--- config.mk ---
export PLATFORM = ihp-sg13g2
export DESIGN_NAME = instr_encoder
export DESIGN_NICKNAME = d
export VERILOG_FILES = /design/src/rtl/isa_pkg.sv /design/src/rtl/enc_fifo.sv /design/src/rtl/instr_encoder.sv
export SDC_FILE = /design/constraint.sdc
export NUM_CORES = 1
export LEC_CHECK = 0
export ABC_AREA = 1
export BUFFER_PORTS_ARGS = -buffer_cell sg13g2_buf_1
export CELL_PAD_IN_SITES_DETAIL_PLACEMENT = 1
export CELL_PAD_IN_SITES_GLOBAL_PLACEMENT = 2
export CORE_AREA = 18 18 222 225
export DETAILED_ROUTE_END_ITERATION = 10
export DIE_AREA = 0 0 240 243
export PLACE_DENSITY = 0.83
export SLEW_MARGIN = 20
export SYNTH_ARGS = -nofsm -noshare
export SYNTH_HDL_FRONTEND = slang
export SYNTH_SLANG_ARGS = --single-unit
--- constraint.sdc ---
create_clock -name clk -period 1.3 [get_ports clk]
set_input_delay 0.13 -clock clk [delete_from_list [all_inputs] [get_ports clk]]
set_output_delay 0.13 -clock clk [all_outputs]
set_load 0.01 [all_outputs]
--- src/rtl/isa_pkg.sv ---
// Class-ISA encoding: class codes, opcodes, field positions, and the legality/packing helpers
// shared by the encoder datapath.
package isa_pkg;

  localparam int WORD_W = 32;

  localparam logic [1:0] CLS_DIMM = 2'b00;
  localparam logic [1:0] CLS_DREG = 2'b01;
  localparam logic [1:0] CLS_LDST = 2'b10;
  localparam logic [1:0] CLS_SYS  = 2'b11;

  localparam logic [4:0] OP_MOV   = 5'b00000;
  localparam logic [4:0] OP_MOVT  = 5'b00001;
  localparam logic [4:0] OP_NOT   = 5'b10110;
  localparam logic [4:0] OP_B     = 5'b00000;
  localparam logic [4:0] OP_BCOND = 5'b00001;
  localparam logic [4:0] OP_BR    = 5'b00010;
  localparam logic [4:0] OP_NOP   = 5'b00100;
  localparam logic [4:0] OP_HALT  = 5'b01000;

  localparam int CLS_LSB  = 30;
  localparam int OP_LSB   = 25;
  localparam int RD_LSB   = 22;
  localparam int COND_LSB = 21;
  localparam int RS1_LSB  = 19;
  localparam int RS2_LSB  = 16;
  localparam int IMM_LSB  = 0;

  typedef enum logic [1:0] {
    ST_IDLE  = 2'd0,
    ST_LOAD  = 2'd1,
    ST_DRAIN = 2'd2,
    ST_DONE  = 2'd3
  } enc_state_e;

  // ALU ops live at 10001-10101 and 11001-11101: op[4] set, op[2:0] in 1..5, op[3] selects S
  function automatic logic is_alu_op(input logic [4:0] op);
    return op[4] && (op[2:0] >= 3'd1) && (op[2:0] <= 3'd5);
  endfunction

  function automatic logic is_legal(input logic [1:0] cls, input logic [4:0] op);
    logic ok;
    case (cls)
      CLS_DIMM: ok = (op <= 5'd5) || is_alu_op(op);
      CLS_DREG: ok = is_alu_op(op) || (op == OP_NOT);
      CLS_LDST: ok = (op[4:1] == 4'd0);
      default:  ok = (op == OP_B) || (op == OP_BCOND) || (op == OP_BR) ||
                     (op == OP_NOP) || (op == OP_HALT);
    endcase
    return ok;
  endfunction

  function automatic logic [WORD_W-1:0] pack_word(
    input logic [1:0]  cls,
    input logic [4:0]  op,
    input logic [2:0]  rd,
    input logic [2:0]  rs1,
    input logic [2:0]  rs2,
    input logic [3:0]  cond,
    input logic [15:0] imm
  );
    logic [WORD_W-1:0] w;
    w = '0;
    w[CLS_LSB +: 2] = cls;
    w[OP_LSB +: 5]  = op;
    case (cls)
      CLS_DIMM: begin
        w[RD_LSB +: 3]   = rd;
        w[IMM_LSB +: 16] = imm;
        if ((op != OP_MOV) && (op != OP_MOVT)) w[RS1_LSB +: 3] = rs1;
      end
      CLS_DREG: begin
        w[RD_LSB +: 3]  = rd;
        w[RS1_LSB +: 3] = rs1;
        if (op != OP_NOT) w[RS2_LSB +: 3] = rs2;
      end
      CLS_LDST: begin
        w[RD_LSB +: 3]   = rd;
        w[RS1_LSB +: 3]  = rs1;
        w[IMM_LSB +: 16] = imm;
      end
      default: begin
        if (op == OP_B) begin
          w[IMM_LSB +: 16] = imm;
        end else if (op == OP_BCOND) begin
          w[COND_LSB +: 4] = cond;
          w[IMM_LSB +: 16] = imm;
        end else if (op == OP_BR) begin
          w[RS1_LSB +: 3]  = rs1;
          w[IMM_LSB +: 16] = imm;
        end
      end
    endcase
    return w;
  endfunction

endpackage

--- src/rtl/enc_fifo.sv ---
// Word FIFO between the packer and instruction memory; flush empties it in one cycle.
// Push while full is honoured only when a pop happens in the same cycle.
module enc_fifo
  import isa_pkg::*;
#(
  parameter int DEPTH = 4,
  parameter int W     = WORD_W
) (
  input  logic         clk,
  input  logic         rst_n,
  input  logic         i_flush,
  input  logic         i_push,
  input  logic [W-1:0] i_data,
  input  logic         i_pop,
  output logic [W-1:0] o_head,
  output logic         o_full,
  output logic         o_empty
);

  localparam int PW = $clog2(DEPTH);

  logic [PW:0]  r_wr_ptr;
  logic [PW:0]  r_rd_ptr;
  logic [W-1:0] r_mem [DEPTH];
  logic         w_do_push;
  logic         w_do_pop;

  assign o_empty   = (r_wr_ptr == r_rd_ptr);
  assign o_full    = (r_wr_ptr[PW] != r_rd_ptr[PW]) && (r_wr_ptr[PW-1:0] == r_rd_ptr[PW-1:0]);
  assign w_do_pop  = i_pop & ~o_empty;
  assign w_do_push = i_push & (~o_full | w_do_pop);
  assign o_head    = r_mem[r_rd_ptr[PW-1:0]];

  always_ff @(posedge clk or negedge rst_n) begin
    if (!rst_n) begin
      r_wr_ptr <= '0;
      r_rd_ptr <= '0;
    end else if (i_flush) begin
      r_wr_ptr <= '0;
      r_rd_ptr <= '0;
    end else begin
      if (w_do_push) r_wr_ptr <= r_wr_ptr + (PW+1)'(1);
      if (w_do_pop)  r_rd_ptr <= r_rd_ptr + (PW+1)'(1);
    end
  end

  always_ff @(posedge clk) begin
    if (w_do_push) r_mem[r_wr_ptr[PW-1:0]] <= i_data;
  end

endmodule

--- src/rtl/instr_encoder.sv ---
// Field-level instruction requests in, legality-checked 32-bit words out to instruction memory.
// Holds the load/drain/done FSM, the packer and the write-address counter.
module instr_encoder
  import isa_pkg::*;
#(
  parameter int                DEPTH     = 4,
  parameter int                ADDR_W    = 16,
  parameter logic [ADDR_W-1:0] BASE_ADDR = '0,
  parameter int                ADDR_STEP = 4
) (
  input  logic              clk,
  input  logic              rst_n,
  input  logic              start,
  input  logic              prog_end,
  input  logic              in_valid,
  output logic              in_ready,
  input  logic [1:0]        in_cls,
  input  logic [4:0]        in_op,
  input  logic [2:0]        in_rd,
  input  logic [2:0]        in_rs1,
  input  logic [2:0]        in_rs2,
  input  logic [3:0]        in_cond,
  input  logic [15:0]       in_imm,
  output logic              mem_we,
  input  logic              mem_ready,
  output logic [ADDR_W-1:0] mem_addr,
  output logic [31:0]       mem_wdata,
  output logic              enc_err,
  output logic [7:0]        err_cnt,
  output logic              done
);

  localparam logic [ADDR_W-1:0] STEP = ADDR_W'(ADDR_STEP);

  enc_state_e        r_state;
  enc_state_e        w_state_nxt;
  logic              w_legal;
  logic              w_accept;
  logic              w_push;
  logic              w_pop;
  logic              w_fifo_full;
  logic              w_fifo_empty;
  logic [31:0]       w_word;
  logic [31:0]       w_head;
  logic [ADDR_W-1:0] r_addr;
  logic              r_enc_err;
  logic [7:0]        r_err_cnt;

  assign w_legal  = is_legal(in_cls, in_op);
  assign w_word   = pack_word(in_cls, in_op, in_rd, in_rs1, in_rs2, in_cond, in_imm);
  // start flushes this cycle, so a request offered alongside it is dropped rather than half-loaded
  assign w_accept = in_valid & in_ready & ~start;
  assign w_push   = w_accept & w_legal;
  assign w_pop    = mem_we & mem_ready;

  enc_fifo #(
    .DEPTH (DEPTH),
    .W     (32)
  ) u_fifo (
    .clk     (clk),
    .rst_n   (rst_n),
    .i_flush (start),
    .i_push  (w_push),
    .i_data  (w_word),
    .i_pop   (w_pop),
    .o_head  (w_head),
    .o_full  (w_fifo_full),
    .o_empty (w_fifo_empty)
  );

  always_ff @(posedge clk or negedge rst_n) begin
    if (!rst_n) r_state <= ST_IDLE;
    else        r_state <= w_state_nxt;
  end

  always_comb begin
    w_state_nxt = r_state;
    in_ready    = 1'b0;
    mem_we      = 1'b0;
    done        = 1'b0;
    case (r_state)
      ST_LOAD: begin
        in_ready = ~w_fifo_full;
        mem_we   = ~w_fifo_empty;
        if (prog_end) w_state_nxt = ST_DRAIN;
      end
      ST_DRAIN: begin
        mem_we = ~w_fifo_empty;
        if (w_fifo_empty) w_state_nxt = ST_DONE;
      end
      ST_DONE: done = 1'b1;
      default: ;
    endcase
    if (start) w_state_nxt = ST_LOAD;
  end

  always_ff @(posedge clk or negedge rst_n) begin
    if (!rst_n)     r_addr <= BASE_ADDR;
    else if (start) r_addr <= BASE_ADDR;
    else if (w_pop) r_addr <= r_addr + STEP;
  end

  always_ff @(posedge clk or negedge rst_n) begin
    if (!rst_n) begin
      r_enc_err <= 1'b0;
      r_err_cnt <= '0;
    end else if (start) begin
      r_enc_err <= 1'b0;
      r_err_cnt <= '0;
    end else begin
      r_enc_err <= w_accept & ~w_legal;
      if (w_accept && !w_legal && (r_err_cnt != 8'hFF)) r_err_cnt <= r_err_cnt + 8'd1;
    end
  end

  assign mem_addr  = r_addr;
  assign mem_wdata = mem_we ? w_head : 32'h0;
  assign enc_err   = r_enc_err;
  assign err_cnt   = r_err_cnt;

endmodule

--- ihp-sg13g2_excerpts/config.mk ---
# From ihp-sg13g2/config.mk (excerpt)
# A value set with ?= is a default, which the design's own settings replace.
export DONT_USE_CELLS += \
sg13g2_lgcp_1 \
sg13g2_sighold \
sg13g2_slgcp_1 \
sg13g2_dfrbp_2
export CORE_MARGIN ?= 17.5
export PLACE_DENSITY ?= 0.65
export MIN_ROUTING_LAYER    ?= Metal2
export MAX_ROUTING_LAYER    ?= Metal5
--- ihp-sg13g2_excerpts/tech.lef ---
# From ihp-sg13g2/lef/sg13g2_tech.lef (excerpt)
LAYER Metal1
  TYPE ROUTING ;
  DIRECTION HORIZONTAL ;
  PITCH 0.42 ;
  WIDTH 0.16 ;
END Metal1
LAYER Metal2
  TYPE ROUTING ;
  DIRECTION VERTICAL ;
  PITCH 0.48 ;
  WIDTH 0.20 ;
END Metal2
LAYER Metal3
  TYPE ROUTING ;
  DIRECTION HORIZONTAL ;
  PITCH 0.42 ;
  WIDTH 0.20 ;
END Metal3
LAYER Metal4
  TYPE ROUTING ;
  DIRECTION VERTICAL ;
  PITCH 0.48 ;
  WIDTH 0.20 ;
END Metal4
LAYER Metal5
  TYPE ROUTING ;
  DIRECTION HORIZONTAL ;
  PITCH 0.42 ;
  WIDTH 0.20 ;
END Metal5
# From ihp-sg13g2/lef/sg13g2_stdcell.lef (excerpt)
SITE CoreSite
  CLASS CORE ;
  SIZE 0.48 BY 3.78 ;
END CoreSite
--- ihp-sg13g2_excerpts/setRC.tcl ---
# From ihp-sg13g2/setRC.tcl (excerpt)
# Resistance in kohm and capacitance in pF, per um of wire. Final timing uses extracted values instead.
set_layer_rc -layer Metal2 -resistance 2.53519E-03 -capacitance 1.69121E-04
set_layer_rc -layer Metal3 -resistance 1.54329E-03 -capacitance 1.82832E-04
set_layer_rc -layer Metal4 -resistance 6.31424E-04 -capacitance 1.66454E-04
set_layer_rc -layer Metal5 -resistance 6.84051E-04 -capacitance 8.57431E-05
set_wire_rc -signal -resistance 2.07259E-03 -capacitance 1.73072E-04
set_wire_rc -clock -resistance 2.48603E-03 -capacitance 1.44812E-04
--- ihp-sg13g2_excerpts/cells.lib ---
/* Excerpt of the cell library that the flow read, with its values unchanged. It holds, for a
   selection of cell families, the type with the most total area after synthesis of run 1. Some
   cells of the worst setup path after synthesis of run 1 are included. Some of that path's arcs
   have their delay table, with only the index points near the path's slews and loads. Where several
   tables fit an arc's edges, the slowest sets its delay; tables that set no delay on this path are
   left out. Other cells, attributes and tables are omitted. */
/* ihp-sg13g2/lib/sg13g2_stdcell_typ_1p20V_25C.lib */
library (sg13g2_stdcell_typ_1p20V_25C) {
  delay_model : table_lookup;
  capacitive_load_unit (1,pf);
  leakage_power_unit : "1pW";
  time_unit : "1ns";
  voltage_unit : "1V";
  nom_temperature : 25;
  nom_voltage : 1.2;
  operating_conditions (sg13g2_stdcell_typ_1p20V_25C) {
    process : 1;
    temperature : 25;
    voltage : 1.2;
  }
  lu_table_template (TIMING_DELAY_7x7ds1) {
    variable_1 : input_net_transition;
    variable_2 : total_output_net_capacitance;
  }
  cell (sg13g2_a21oi_1) {
    area : 9.072;
    cell_leakage_power : 114.477;
    pin (Y) {
      direction : "output";
      function : "!((A1*A2)+B1)";
    }
    pin (A1) {
      direction : "input";
      capacitance : 0.00301392;
    }
    pin (A2) {
      direction : "input";
      capacitance : 0.00304949;
    }
    pin (B1) {
      direction : "input";
      capacitance : 0.00287829;
    }
  }
  cell (sg13g2_buf_16) {
    area : 45.36;
    pin (X) {
      direction : "output";
      function : "A";
      timing () {
        related_pin : "A";
        timing_sense : positive_unate;
        timing_type : combinational;
        cell_fall (TIMING_DELAY_7x7ds1) {
          index_1 ("0.0186, 0.0966, 0.174");
          index_2 ("0.001, 0.3744, 0.624");
          values ( \
            "0.0631229, 0.12956, 0.165312", \
            "0.100157, 0.167888, 0.203552", \
            "0.124746, 0.194519, 0.230303" \
          );
        }
      }
    }
    pin (A) {
      direction : "input";
      capacitance : 0.0170499;
    }
  }
  cell (sg13g2_dfrbpq_1) {
    area : 48.9888;
    cell_leakage_power : 510.516;
    pin (Q) {
      direction : "output";
      function : "IQ";
    }
    pin (CLK) {
      direction : "input";
      capacitance : 0.00276968;
    }
    pin (D) {
      direction : "input";
      capacitance : 0.00141962;
    }
    pin (RESET_B) {
      direction : "input";
      capacitance : 0.00508666;
    }
    ff (IQ,IQN) {
      clear : "RESET_B'";
      clocked_on : "CLK";
      next_state : "D";
    }
  }
  cell (sg13g2_nand2_1) {
    area : 7.2576;
    cell_leakage_power : 81.2456;
    pin (Y) {
      direction : "output";
      function : "!(A*B)";
      timing () {
        related_pin : "A";
        timing_sense : negative_unate;
        timing_type : combinational;
        cell_rise (TIMING_DELAY_7x7ds1) {
          index_1 ("0.0186, 0.0966");
          index_2 ("0.001, 0.0234");
          values ( \
            "0.022718, 0.0868603", \
            "0.0437056, 0.129513" \
          );
        }
      }
    }
    pin (A) {
      direction : "input";
      capacitance : 0.00288593;
    }
    pin (B) {
      direction : "input";
      capacitance : 0.00297812;
    }
  }
  cell (sg13g2_nor2b_2) {
    area : 12.7008;
    pin (Y) {
      direction : "output";
      function : "!(A+!B_N)";
      timing () {
        related_pin : "A";
        timing_sense : negative_unate;
        timing_type : combinational;
        cell_rise (TIMING_DELAY_7x7ds1) {
          index_1 ("0.0186, 0.0966");
          index_2 ("0.001, 0.0468, 0.078");
          values ( \
            "0.0307219, 0.166918, 0.257092", \
            "0.0513053, 0.202243, 0.292557" \
          );
        }
      }
    }
    pin (A) {
      direction : "input";
      capacitance : 0.00567165;
    }
    pin (B_N) {
      direction : "input";
      capacitance : 0.00268047;
    }
  }
  cell (sg13g2_o21ai_1) {
    area : 9.072;
    cell_leakage_power : 126.64;
    pin (Y) {
      direction : "output";
      function : "!((A1+A2)*B1)";
      timing () {
        related_pin : "A1";
        timing_sense : negative_unate;
        timing_type : combinational;
        cell_rise (TIMING_DELAY_7x7ds1) {
          index_1 ("0.0186, 0.0966, 0.174");
          index_2 ("0.001, 0.0234");
          values ( \
            "0.0668415, 0.223627", \
            "0.0953483, 0.256032", \
            "0.113884, 0.283765" \
          );
        }
      }
    }
    pin (A1) {
      direction : "input";
      capacitance : 0.00337155;
    }
    pin (A2) {
      direction : "input";
      capacitance : 0.0033406;
    }
    pin (B1) {
      direction : "input";
      capacitance : 0.00320963;
    }
  }
  cell (sg13g2_xnor2_1) {
    area : 14.5152;
    pin (Y) {
      direction : "output";
      function : "!(A^B)";
      timing () {
        related_pin : "A";
        timing_sense : positive_unate;
        timing_type : combinational;
        when : "B";
        cell_fall (TIMING_DELAY_7x7ds1) {
          index_1 ("0.0186, 0.0966, 0.174");
          index_2 ("0.001, 0.0234");
          values ( \
            "0.071193, 0.16795", \
            "0.106734, 0.203694", \
            "0.130174, 0.227612" \
          );
        }
      }
    }
    pin (A) {
      direction : "input";
      capacitance : 0.00562179;
    }
    pin (B) {
      direction : "input";
      capacitance : 0.00508831;
    }
  }
}
# Word-level counts from Yosys, hierarchy flattened
# Memories as Yosys holds them, arrays and structs flattened.
# Cells that the tools add are included.
word_totals:
  input_bits: 42
  ramBits: 128
  n_memories: 1
  out_inout_bits: 60
  elab_cells: 103
  ff_bits: 33
op_classes:
  n_eq_ne: 18
  n_lt_le_gt_ge: 3
  n_reduce_logical: 26
  addsub: 4
  bitwise_logic: 12
  muxes: 33
mem_list:
  columns: ["name", "depth", "width", "rd", "rd_ports_with_merged_regs", "wr", "line", "text"]
  rows:
  - ["u_fifo.r_mem", 4, 32, 1, 0, 1, "enc_fifo.sv:24", "logic [W-1:0] r_mem [DEPTH];"]
ops:
  columns: ["operator", "count"]
  rows:
  - ["$mux W16", 5]
  - ["$mux W32", 1]
  - ["$pmux W16 S2", 1]
  - ["$mux W3", 9]
  - ["$add A16 B3 Y16 const B", 1]
  - ["$mux W8", 2]
  - ["$pmux W6 S2", 1]
  - ["$add A8 B1 Y8 const B", 1]
  - ["$mux W2", 4]
  - ["$ne A8 B8 Y1 const B", 1]
  - ["$reduce_bool A2 Y1", 4]
  - ["$and A1 B1 Y1", 7]
  - ["$mux W1", 7]
  - ["$add A3 B1 Y3 const B", 2]
  - ["$eq A2 B2 Y1 const B", 3]
  - ["$logic_and A1 B1 Y1", 6]
  - ["$logic_or A1 B1 Y1", 6]
  - ["$mux W6", 1]
  - ["$reduce_or A2 Y1", 3]
  - ["$eq A5 B1 Y1 const B", 1]
  - ["$eq A5 B2 Y1 const B", 1]
  - ["$eq A5 B3 Y1 const B", 1]
  - ["$eq A5 B4 Y1 const B", 1]
  - ["$eq A5 B5 Y1 const B", 1]
  - ["other kinds (22)", 26]

# Longest topological paths before layout
# Gate-level depths: netlist of run 1.
depth:
  word_depth: 11
  ltp_mapped: 14
  depth_no_buf: 12

# Cells and area by module
# From an unflattened synthesis of run 1, not the netlist that was laid out.
unflattened:
  hier_cells: 1043
  hier_area_um2: 16243.1
by_module_without_submodules:
  columns: ["mod", "n_inst", "cells_each", "area_per_inst_um2", "seq_area_each_um2"]
  rows:
  - ["enc_fifo", 1, 769, 12989.9, 6564.5]
  - ["instr_encoder", 1, 274, 3253.2, 1224.7]

# Least setup slack after synthesis of run 1
# No wires, ideal clock.
synth_timing:
  path_kind: "register to register"
  startpoint: "register u_fifo.r_rd_ptr[0]"
  endpoint: "memory u_fifo.r_mem[2][16]"
  path_stages_with_launch: 13
  path_buffers: 4
  arrival_ns: 1.173
  synth_period_minus_slack_ns: 1.304
  setup_ns: 0.132
  required_time_ns: 1.168
  setup_slack_ns: -0.004
  path_cell_list: "dfrbpq_1 > buf_8 > xnor2_1 > nand2_1 > nor2_1 > nor2b_2 > nand3_1 > inv_4 > buf_8 > nand3_1 > buf_4 > buf_16 > o21ai_1"
synth_between:
  elab_chain_cells: 10
  elab_cells_between_ends: 16
  cone_classes: "eq/ne: 2; mux: 4; bitwise: 9; reduce/logical: 1"
synth_lines:
  columns: ["element", "line", "text"]
  rows:
  - ["from (decl)", "enc_fifo.sv:23", "logic [PW:0] r_rd_ptr;"]
  - ["from (signal assigned)", "enc_fifo.sv:43", "if (w_do_pop) r_rd_ptr <= r_rd_ptr + (PW+1)'(1);"]
  - ["$eq A2 B2 Y1", "enc_fifo.sv:29", "assign o_full = (r_wr_ptr[PW] != r_rd_ptr[PW]) && (r_wr_ptr[PW-1:0] == r_rd_ptr[PW-1:0]);"]
  - ["$logic_and A1 B1 Y1", "enc_fifo.sv:29", null]
  - ["$not A1 Y1", "instr_encoder.sv:83", "in_ready = ~w_fifo_full;"]
  - ["$mux W1", "instr_encoder.sv:81", "case (r_state)"]
  - ["named net in_ready", "instr_encoder.sv:16", "output logic in_ready,"]
  - ["$and A1 B1 Y1 (2 in series)", "instr_encoder.sv:52", "assign w_accept = in_valid & in_ready & ~start;"]
  - ["$and A1 B1 Y1", "instr_encoder.sv:53", "assign w_push = w_accept & w_legal;"]
  - ["$and A1 B1 Y1", "enc_fifo.sv:31", "assign w_do_push = i_push & (~o_full | w_do_pop);"]
  - ["$mux W1", "enc_fifo.sv:48", "if (w_do_push) r_mem[r_wr_ptr[PW-1:0]] <= i_data;"]
  - ["$mux W1 (implied by the code)", "enc_fifo.sv:48", null]
  - ["to (decl)", "enc_fifo.sv:24", null]
# The timed path passes the listed nets, and every way through them passes these cells.

# Worst setup path after layout of run 1
layout_timing:
  startpoint: "register u_fifo.r_rd_ptr[0]"
  endpoint: "output port mem_wdata[17]"
layout_between:
  elab_chain_cells: 4
  elab_cells_between_ends: 5
  cone_classes: "eq/ne: 1; mux: 2; bitwise: 1; memory: 1"
layout_lines:
  columns: ["element", "line", "text"]
  rows:
  - ["$eq A3 B3 Y1", "enc_fifo.sv:28", "assign o_empty = (r_wr_ptr == r_rd_ptr);"]
  - ["$not A1 Y1", "instr_encoder.sv:84, instr_encoder.sv:88", null]
  - ["$mux W1", null, null]
  - ["$mux W32 *", "instr_encoder.sv:117", "assign mem_wdata = mem_we ? w_head : 32'h0;"]
  - ["to (decl)", "instr_encoder.sv:27", "output logic [31:0] mem_wdata,"]
# Mark *: on every way between the ends. The rest lies on a longest branch, timed or not.

# Use of the excerpt's cells after synthesis of run 1
synth_cell_usage:
  columns: ["cell_type", "count", "total_area_um2"]
  rows:
  - ["dfrbpq_1", 159, 7789.2]
  - ["nand2_1", 185, 1342.7]
  - ["o21ai_1", 126, 1143.1]
  - ["a21oi_1", 44, 399.2]
  - ["buf_16", 3, 136.1]
  - ["nor2b_2", 5, 63.5]
  - ["xnor2_1", 4, 58.1]
  - ["types not in the excerpt (25)", 380, 3477.0]
  - ["total", 906, 14408.7]

# Worst setup path after synthesis of run 1, arc by arc
# No wires, ideal clock.
synth_path_start:
  path_kind: "register to register"
  launch_clk_at_ns: 0.0000
synth_path_arcs:
  columns: ["cell_type", "arc", "edge_in_out", "input_slew_ns", "load_pF", "arc_delay_ns"]
  rows:
  - ["dfrbpq_1", "CLK to Q", "rise to fall", 0.0000, 0.0084, 0.1635]
  - ["buf_8", "A to X", "fall to fall", 0.0358, 0.0298, 0.0814]
  - ["xnor2_1", "A to Y", "fall to fall", 0.0272, 0.0057, 0.0954]
  - ["nand2_1", "A to Y", "fall to rise", 0.0548, 0.0030, 0.0391]
  - ["nor2_1", "B to Y", "rise to fall", 0.0336, 0.0055, 0.0374]
  - ["nor2b_2", "A to Y", "fall to rise", 0.0407, 0.0129, 0.0731]
  - ["nand3_1", "A to Y", "rise to fall", 0.0739, 0.0168, 0.1636]
  - ["inv_4", "A to Y", "fall to rise", 0.1672, 0.0212, 0.0635]
  - ["buf_8", "A to X", "rise to rise", 0.0528, 0.0306, 0.0841]
  - ["nand3_1", "B to Y", "rise to fall", 0.0302, 0.0036, 0.0727]
  - ["buf_4", "A to X", "fall to fall", 0.0582, 0.0756, 0.1335]
  - ["buf_16", "A to X", "fall to fall", 0.0711, 0.0328, 0.0938]
  - ["o21ai_1", "A1 to Y", "fall to rise", 0.0239, 0.0014, 0.0716]
synth_path_end:
  arrival_ns: 1.1727
  required_time_ns: 1.1682
  setup_slack_ns: -0.0045

==> implementation parameters, run 1 <==
Parameter                              Value

Clock tree
  CTS root buffer    sg13g2_buf_8
  Clock buffers created by TritonCTS    49
  Clock Path Buffers    3
  Insertion delay to the later sink of the worst-skew pair    0.37 ns
  Clock sinks    159
  Post-CTS clock slew at the launch and capture registers of the worst setup and hold paths    0.03 ns
  Clock H-tree levels    5
  CTS tree    built

Finish
  Highest-count cells in the layout ignoring fill and taps    178 x sg13g2_nand2_1, 172 x sg13g2_buf_1, 153 x sg13g2_dfrbpq_1
  Combined area of the multi-input logic cells    5835 µm²
  Nets    1400
  Total of fill cells in the finished design    2775
  Share of cells above drive strength 1    0.2159
  Count of antenna diodes in the layout    0
  Register area    7800 µm²
  Synthesis-to-layout area growth    47.48%
  Most common library cell in the layout ignoring fill and taps    sg13g2_nand2_1

Critical path
  Critical Path AT    1.40 ns
  Maximum fanout along the worst path    8
  Critical path launch point type    register
  Required time of the critical path    1.17 ns
  Critical path class    register to primary output
  R2R depth    13
  Worst reg2reg path endpoint    u_fifo.r_mem[3][1]
  Endpoint kind of the worst setup timing path    primary output
  Flop-to-flop setup slack    -0.20 ns
  Crit Reg-Reg Startpoint    u_fifo.r_rd_ptr[0]

Drt
  Average wire per standard cell    26.86 µm
  Metal3 wire len    14610 µm
  Routed length on Metal2    21030 µm
  Residual DRC    0
  Wire length on Metal4    811 µm
  Pre-antenna DRT Iters    4
  Residual antenna-violating net count after detailed routing    0
  Via count normalized by instance count    5.480
  Vias    7437
  Number of DRC markers in iteration 0    320
  Detailed Route WL    36450 µm

Min path
  Start point of the worst hold path    in_imm[11]
  Type of the most critical hold path    input pin to register
  Cells on Worst Hold Path    3
  Hold Crit Endpoint    u_fifo.r_mem[2][11]

Pwr
  Comb power frac    0.095
  Total power    13.87 mW
  Clk network pwr share    0.384
  Maximum ir drop on the vdd rail    11.05 mV
  Fraction of power spent switching nets    0.1785
  Total internal power    11.39 mW
  Static leakage power    1305 nW
  Power per cell area    652.5 nW/µm²
  Reg power frac    0.521
  Sw Pwr    2.475 mW

Timing
  Worst Max-Slew Pin Slew    0.2562 ns
  Unrepaired setup endpoints after global routing    yes
  Max Slew Vio Count    0
  Slew headroom    0.8978
  Top achievable clock speed    653.9 MHz
  Final setup viols    185
  Final-layout worst hold slack    0.02735 ns
  Shortest clock period the worst path allows after layout    1.529 ns
  Final period utilization    1.176
  Max-fanout violation count    1
  Minimum setup slack in the final design    -0.2293 ns
  Worst Skew    0.005724 ns
  Final hold violation count    0

Die
  Tap Count    0
  Initial Util    0.3469
  Y dimension of the die    243 µm
  Die X    240 µm
  Die area    58320 µm²
  Placeable Area    41540 µm²
  Num rows    54
  Num ports    102

Global routing
  Pin count of the biggest net entering global routing    17
  Antenna violations before repair    0
  First-pass GRT wire length    56720 µm
  Vias in the first global route    8091
  Total global routing track utilization    0.08427
  Total global routing overflow    0

Run
  Max_cap viols    0

Placed design
  PortBufs    99
  Final HPWL from detailed placement    25800 µm
  Gp weighted congestion    0.4908

Yosys
  Number of unique standard cell types used by synthesis    32
  Cells after synthesis    906
  Count of warnings emitted by yosys    1
  Post-synthesis sequential area ratio    0.5406
  Most frequently used flop master after synthesis    sg13g2_dfrbpq_1
  Yosys reg bits    159
  Post-synthesis cell area    14410 µm²
  Average size of a mapped cell    15.91 µm²

Status
  Run status    finished with violations
  Violated checks    fanout limit, setup timing
[routing by layer]
metal	up-vias	part of all wire	GRT usage
Metal4	2	0.022	0.001448
Metal1	3954	-	-
Metal5	-	0.000082	0
Metal3	124	0.40	0.1216
Metal2	3357	0.58	0.2268
[layout make-up]
cell class,instances,share of cell area
tie,130,0.04440
sequential,159,0.3670
clock buffer,49,0.07078
timing repair buffer,336,0.2280
multi-input combinational,638,0.2746
inverter,44,0.01494
clock inverter,1,0.0002561
[worst max-delay path by stage]
stage	from	to	slack [ns]	cells after the start
6_report	u_fifo.r_rd_ptr[0]	mem_wdata[17]	-0.23	10
4_1_cts	u_fifo.r_rd_ptr[1]	mem_wdata[2]	-0.16	8
5_1_grt	u_fifo.r_rd_ptr[0]	mem_wdata[17]	-0.38	10
2_1_floorplan	u_fifo.r_rd_ptr[0]	u_fifo.r_mem[2][16]	-0.004	12
3_5_place_dp	in_op[2]	u_fifo.r_mem[0][23]	-0.17	12
3_3_place_gp	in_op[4]	u_fifo.r_mem[0][23]	-0.11	12
[worst max-delay path, cell delays in order, from the launching register on]
cell and delay, ns:
sg13g2_dfrbpq_2 0.20, sg13g2_xnor2_1 0.12, sg13g2_buf_1 0.10, sg13g2_nand3_1 0.09
sg13g2_buf_1 0.09, sg13g2_nand2_2 0.05, sg13g2_buf_8 0.09, sg13g2_buf_16 0.08
sg13g2_buf_16 0.08, sg13g2_a21oi_2 0.03, sg13g2_buf_2 0.10
[per-stage QoR]
stage / cells / worst slack (ns) / util / TNS, ns / instance area, µm²
detailed placement: 1237 / -0.1709 / 0.4119 / -12.23 / 17110
global route: 1357 / -0.3781 / 0.5116 / -50.38 / 21250
global placement: 1237 / -0.1079 / 0.4119 / -4.567 / 17110
finish: 1357 / -0.2293 / 0.5116 / -27.97 / 21250
floorplan: 1034 / -0.004476 / - / -0.04701 / 15340
CTS: 1349 / -0.1643 / 0.5074 / -14.22 / 21080
[flip-flops by register name (all words and copies together) (netlist names)]
| register | cells |
|---|---|
| enc_err | 1 |
| err_cnt | 8 |
| u_fifo.r_wr_ptr | 3 |
| r_state | 2 |
| u_fifo.r_mem | 128 |
| mem_addr | 14 |
| u_fifo.r_rd_ptr | 3 |
[Yosys cell counts (8+ instances only)]
cell type	n	area (µm²)
sg13g2_nor2_1	32	232.2
sg13g2_nand2b_1	83	753.0
sg13g2_nand2_1	185	1343
sg13g2_nor2b_1	8	72.58
sg13g2_buf_1	24	174.2
sg13g2_buf_2	25	226.8
sg13g2_a21oi_1	44	399.2
sg13g2_nand3_1	63	571.5
sg13g2_nand4_1	23	250.4
sg13g2_a22oi_1	33	358.0
sg13g2_dfrbpq_1	159	7789
sg13g2_nor3_1	16	145.2
sg13g2_inv_1	36	196.0
sg13g2_o21ai_1	126	1143
[logic make-up after synthesis]
| logic type | count (synthesis) | synth area share |
|---|---|---|
| AND/OR/NAND/NOR | 428 | 0.2481 |
| AO/OA/AOI/OAI | 205 | 0.1338 |
| flip-flops | 159 | 0.5406 |
| buffers and inverters | 107 | 0.07152 |
| XOR/XNOR | 5 | 0.005037 |
| other | 2 | 0.001007 |
[what timing repair did]
action	CTS	global route
endpoints found under the hold margin	17	0
hold buffers	7	0
cloned	0	0
endpoints found under the setup margin	163	187
resized for setup	234	28
pin swaps	70	16
setup buffers	56	18
[power groups by stage]
stage,clock network (mW),logic (mW),registers (mW)
after CTS,5.36,1.26,7.22
after global placement,0,0.983,7.26
after global routing,5.60,1.46,7.24
final,5.33,1.31,7.22
after floorplan,0,0.643,7.23
after detailed placement,0,1.01,7.27
(Power assumes the default switching activity.)
==> inputs of run 2 (changes only) <==
==> constraint.sdc (replaced) <==
create_clock -name clk -period 1.3 [get_ports clk]
set_input_delay 0.195 -clock clk [delete_from_list [all_inputs] [get_ports clk]]
set_output_delay 0.195 -clock clk [all_outputs]
set_load 0.01 [all_outputs]
==> run 2 against run 1 <==
Effect of this change: the flow still finishes with violations (fanout limit, setup timing); cell count fell by 1.2%; design area rose by 1.3%; sequential power barely moved; fmax fell by 2.2%; routed wire length rose by 2.5%; clock skew rose by 0.0053 ns; clock power barely moved; die area did not move; core utilization rose by 0.66 points; critical path type is now register to register; critical endpoint is now u_fifo.r_mem[2][8]; largest cell class unchanged.
==> implementation parameters, run 2 (synthesized netlist as in run 1, its figures left out) <==
Parameter                              Value

Drt
  Residual antenna-violating net count after detailed routing    0
  Detailed Route WL    37350 µm
  Vias    7492
  Pre-antenna DRT Iters    4
  Residual DRC    0
  Via count normalized by instance count    5.587
  Average wire per standard cell    27.85 µm
  Number of DRC markers in iteration 0    326

Finish
  Util after Layout    0.5182
  Combined area of the multi-input logic cells    6031 µm²
  Largest register FFs    128
  Final Cell Area    21530 µm²
  Share of cells above drive strength 1    0.2655
  Nets    1384
  Highest-count cells in the layout ignoring fill and taps    157 x sg13g2_buf_1, 153 x sg13g2_dfrbpq_1, 128 x sg13g2_nand2_1, 128 x sg13g2_tiehi, 126 x sg13g2_o21ai_1
  Synthesis-to-layout area growth    49.38%
  Most common library cell in the layout ignoring fill and taps    sg13g2_buf_1
  Total of fill cells in the finished design    2761
  Register area    7800 µm²
  Count of antenna diodes in the layout    0
  Final std cells w/o fill    1341

Run
  Max_cap viols    0

Die
  Num rows    54
  Num ports    102
  Placeable Area    41540 µm²
  Die area    58320 µm²
  Initial Util    0.3469
  Tap Count    0
  Die X    240 µm
  Y dimension of the die    243 µm

Global routing
  First-pass GRT wire length    52600 µm
  Vias in the first global route    7765
  Antenna violations before repair    0
  Pin count of the biggest net entering global routing    17
  Total global routing overflow    0
  Total global routing track utilization    0.07807

Pwr
  Power per cell area    647.4 nW/µm²
  Maximum ir drop on the vdd rail    14.62 mV
  Reg power frac    0.520
  Fraction of power spent switching nets    0.1813
  Comb power frac    0.096
  Total power    13.94 mW
  Total internal power    11.41 mW
  Sw Pwr    2.527 mW
  Clk network pwr share    0.384
  Static leakage power    1290 nW

Clock tree
  CTS root buffer    sg13g2_buf_8
  Insertion delay to the later sink of the worst-skew pair    0.38 ns
  Clock sinks    159
  CTS tree    built
  Clock Path Buffers    3
  Clock buffers created by TritonCTS    49
  Clock H-tree levels    5
  Cts-stage hold buffer count    0
  Post-CTS clock slew at the launch and capture registers of the worst setup and hold paths    0.03 ns

Timing
  Minimum setup slack in the final design    -0.2643 ns
  Final setup viols    175
  Final-layout worst hold slack    0.02437 ns
  Final period utilization    1.203
  Max Slew Vio Count    0
  Max-fanout violation count    1
  Unrepaired setup endpoints after global routing    yes
  Top achievable clock speed    639.3 MHz
  Shortest clock period the worst path allows after layout    1.564 ns
  Final hold violation count    0
  Worst Max-Slew Pin Slew    0.2353 ns
  Final setup TNS    -27.39 ns
  Worst Skew    0.01099 ns
  Slew headroom    0.9062

Placed design
  Dpl cells    1238
  Gp weighted congestion    0.4895
  Worst-case setup slack after placement    -0.2462 ns
  Final HPWL from detailed placement    25250 µm
  Post-DP Area    17090 µm²
  PortBufs    99

Critical path
  Maximum fanout along the worst path    8
  Required time of the critical path    1.52 ns
  Critical path class    register to register
  Endpoint kind of the worst setup timing path    register
  Critical path launch point type    register
  Critical Path AT    1.79 ns

Status
  Violated checks    fanout limit, setup timing
  Run status    finished with violations

Min path
  Type of the most critical hold path    input pin to register
[run 2: cell count changes in the layout (fill, tap and decap cells not counted), moves of 3 or more]
cell / change
sg13g2_nand2_1: -50
sg13g2_nand2_2: +50
sg13g2_dlygate4sd3_1: -7
sg13g2_buf_16: +7
sg13g2_nor2_2: +5
sg13g2_nor2_1: -5
sg13g2_inv_2: +3
sg13g2_buf_1: -15
sg13g2_inv_1: -3
[run 2: final timing paths]
path	startpoint	endpoint	slack, ns	cells past startpoint
max	u_fifo.r_rd_ptr[0]	u_fifo.r_mem[2][8]	-0.26	13
min	prog_end	r_state[1]	0.02	3
max reg2reg	u_fifo.r_rd_ptr[0]	u_fifo.r_mem[2][8]	-0.26	13
min reg2reg	u_fifo.r_mem[1][26]	u_fifo.r_mem[1][26]	0.28	2
max in group asynchronous	rst_n	u_fifo.r_rd_ptr[0]	0.85	2
min in group asynchronous	rst_n	r_state[1]	0.15	1
[run 2: per-layer routing]
layer	global-route usage	routed length, µm	vias up
Metal1	-	-	3917
Metal5	0	3	-
Metal4	0.0005334	621	2
Metal3	0.1232	15370	119
Metal2	0.1971	21360	3454
[run 2: power groups by stage]
stage	sequential (mW)	clock, mW	combinational [mW]
final	7.24	5.35	1.34
after global routing	7.26	5.65	1.48
after CTS	7.22	5.38	1.18
after detailed placement	7.27	0	1.00
after global placement	7.27	0	0.977
after floorplan	7.23	0	0.643
[run 2: repair_timing]
action | in CTS | in global routing
resized for setup | 162 | 183
pin swaps | 41 | 56
endpoints found under the setup margin | 164 | 192
setup buffers | 40 | 26
[run 2: critical path, cell delays in order, from the launching register on]
cell and delay, ns:
sg13g2_dfrbpq_2 0.19, sg13g2_xnor2_1 0.11, sg13g2_buf_1 0.08, sg13g2_buf_2 0.08, sg13g2_nand2_2 0.04, sg13g2_nor2_2 0.03
sg13g2_nor2b_2 0.05, sg13g2_nand3_1 0.10, sg13g2_buf_4 0.13, sg13g2_inv_8 0.04, sg13g2_nand3_1 0.17, sg13g2_buf_4 0.17
sg13g2_buf_8 0.10, sg13g2_o21ai_1 0.12
[run 2: cell type report]
cell class | instances | area share
Sequential cell | 159 | 0.3624
Inverter | 44 | 0.01534
Clock inverter | 1 | 0.0002529
Clock buffer | 49 | 0.06988
Tie cell | 130 | 0.04383
Multi-Input combinational cell | 638 | 0.2802
Timing Repair Buffer | 320 | 0.2282
==> inputs of run 3 (changes only) <==
CORE_AREA = 20 20 241 244   (was 18 18 222 225)
DIE_AREA = 0 0 261 264   (was 0 0 240 243)
PLACE_DENSITY = 0.73   (was 0.83)
==> run 3 against run 2 <==
Effect of this change: routed wire length fell by 7.3%; sequential power about the same; clock power hardly changed; power decreased by 1.4%; sequential cell count stayed put; setup slack improved by 0.041 ns; combinational power fell by 10%; design area fell by 4.3%; critical path depth down 5; clock-buffer cell count did not move; the flow still finishes with violations (fanout limit, setup timing).
==> implementation parameters, run 3 (synthesized netlist as in run 1, its figures left out) <==
Parameter                              Value

Status
  Run status    finished with violations
  Violated checks    fanout limit, setup timing

Placed design
  Post-DP Area    17130 µm²
  PortBufs    99
  Final HPWL from detailed placement    25990 µm
  Gp weighted congestion    0.5102

Critical path
  Required time of the critical path    1.11 ns
  Critical path launch point type    register
  Critical path class    register to primary output
  Worst reg2reg path endpoint    u_fifo.r_mem[2][10]
  Critical Path AT    1.33 ns
  R2R depth    16
  Maximum fanout along the worst path    8
  Flop-to-flop setup slack    -0.22 ns
  Endpoint kind of the worst setup timing path    primary output
  Crit Reg-Reg Startpoint    u_fifo.r_wr_ptr[1]

Die
  Num rows    58
  Initial Util    0.2977
  Tap Count    0
  Placeable Area    48410 µm²
  Die area    68900 µm²
  Num ports    102
  Y dimension of the die    264 µm
  Die X    261 µm

Drt
  Vias    7191
  Residual antenna-violating net count after detailed routing    0
  Pre-antenna DRT Iters    4
  Via count normalized by instance count    5.399
  Number of DRC markers in iteration 0    281
  Average wire per standard cell    26.00 µm
  Residual DRC    0
  Detailed Route WL    34630 µm

Finish
  Highest-count cells in the layout ignoring fill and taps    168 x sg13g2_nand2_1, 156 x sg13g2_buf_1, 155 x sg13g2_dfrbpq_1
  Largest register FFs    128
  Total of fill cells in the finished design    3346
  Count of antenna diodes in the layout    0
  Most common library cell in the layout ignoring fill and taps    sg13g2_nand2_1
  Synthesis-to-layout area growth    43.00%
  Final Cell Area    20610 µm²
  Share of cells above drive strength 1    0.2185
  Nets    1375

Global routing
  Vias in the first global route    7940
  Metal4 global-route usage    0
  GRT Metal2 Usage    0.1603
  Layer carrying the most global-route usage    Metal2
  First-pass GRT wire length    53230 µm
  Antenna violations before repair    0
  Metal3 Use GR    0.1099
  Total global routing overflow    0
  Pin count of the biggest net entering global routing    17
  Total global routing track utilization    0.06620

Pwr
  Maximum ir drop on the vdd rail    8.633 mV
  Static leakage power    1763 nW
  Power per cell area    666.7 nW/µm²

Min path
  Hold Crit Endpoint    u_fifo.r_mem[2][2]
  Type of the most critical hold path    input pin to register
  Start point of the worst hold path    in_imm[2]
  Cells on Worst Hold Path    3

Timing
  Minimum setup slack in the final design    -0.2231 ns
  Max-fanout violation count    1
  Final-layout worst hold slack    0.05399 ns
  Unrepaired setup endpoints after global routing    yes
  Final period utilization    1.172
  Final setup viols    173
  Max Slew Vio Count    0
  Worst Max-Slew Pin Slew    0.2380 ns
  Top achievable clock speed    656.6 MHz
  Worst Skew    0.01544 ns
  Slew headroom    0.9051
  Final hold violation count    0
  Shortest clock period the worst path allows after layout    1.523 ns

Clock tree
  Clock buffers created by TritonCTS    49
  Clock sinks    159
  Clock H-tree levels    5
  CTS tree    built
  Post-CTS clock slew at the launch and capture registers of the worst setup and hold paths    0.03 ns
  CTS root buffer    sg13g2_buf_8
  Clock Path Buffers    3
  Insertion delay to the later sink of the worst-skew pair    0.38 ns

Run
  Max_cap viols    0
[run 3: cell count changes in the layout (fill, tap and decap cells not counted), sizes merged]
| cell | before | now |
|---|---|---|
| buf | 369 | 359 |
| dlygate4sd3 | 0 | 1 |
[run 3: critical path, cell delays in order (launching register included)]
cell and delay (ns):
sg13g2_dfrbpq_1 0.19, sg13g2_nor2b_2 0.11, sg13g2_buf_2 0.08, sg13g2_nand2b_1 0.07, sg13g2_nand2_2 0.07, sg13g2_buf_8 0.11, sg13g2_buf_16 0.09, sg13g2_a21oi_1 0.11
sg13g2_buf_2 0.12
[run 3: worst max-delay path by stage]
stage | end | from | slack (ns)
after detailed placement | u_fifo.r_mem[2][25] | in_op[1] | -0.37
final | mem_wdata[13] | r_state[0] | -0.22
after floorplan | u_fifo.r_mem[2][16] | u_fifo.r_rd_ptr[0] | -0.004
after global placement | u_fifo.r_mem[2][27] | in_op[1] | -0.36
after global routing | mem_wdata[16] | u_fifo.r_rd_ptr[1] | -0.34
after CTS | mem_wdata[16] | u_fifo.r_rd_ptr[0] | -0.27
[run 3: per-stage QoR]
stage	std cells	total power [mW]	worst slack, ns	setup TNS, ns	utilization
floorplan	1034	7.878	-0.004476	-0.04701	-
global placement	1243	8.251	-0.3630	-39.31	0.3539
detailed placement	1243	8.276	-0.3694	-40.83	0.3539
CTS	1320	13.76	-0.2698	-17.21	0.4063
global route	1332	14.23	-0.3439	-45.70	0.4257
finish	1332	13.74	-0.2231	-22.22	0.4257
[run 3: final cells by class]
class | count | area, µm² | area share
clock buffers | 49 | 1504 | 0.07299
repair buffers | 311 | 4242 | 0.2059
flip-flops and latches | 159 | 7796 | 0.3784
tie cells | 130 | 943.5 | 0.04579
inverters | 44 | 301.2 | 0.01462
multi-input cells | 638 | 5813 | 0.2821
clock inverters | 1 | 5.443 | 0.0002642
[run 3: what timing repair did]
item,CTS,global route
setup buffers,26,18
pin swaps,19,38
hold buffers,1,0
hold endpoints to repair,1,0
endpoints found under the setup margin,145,191
gates resized for setup,133,100
[run 3: power breakdown]
group	internal, mW	switching, mW
Sequential	7.11	0.111
Combinational	0.560	0.639
Clock	3.65	1.67
[run 3: layer usage]
metal / up-vias / wire length, µm
Metal4: 0 / 339
Metal2: 3252 / 18740
Metal3: 42 / 15550
Metal1: 3897 / -
Metal5: - / 0
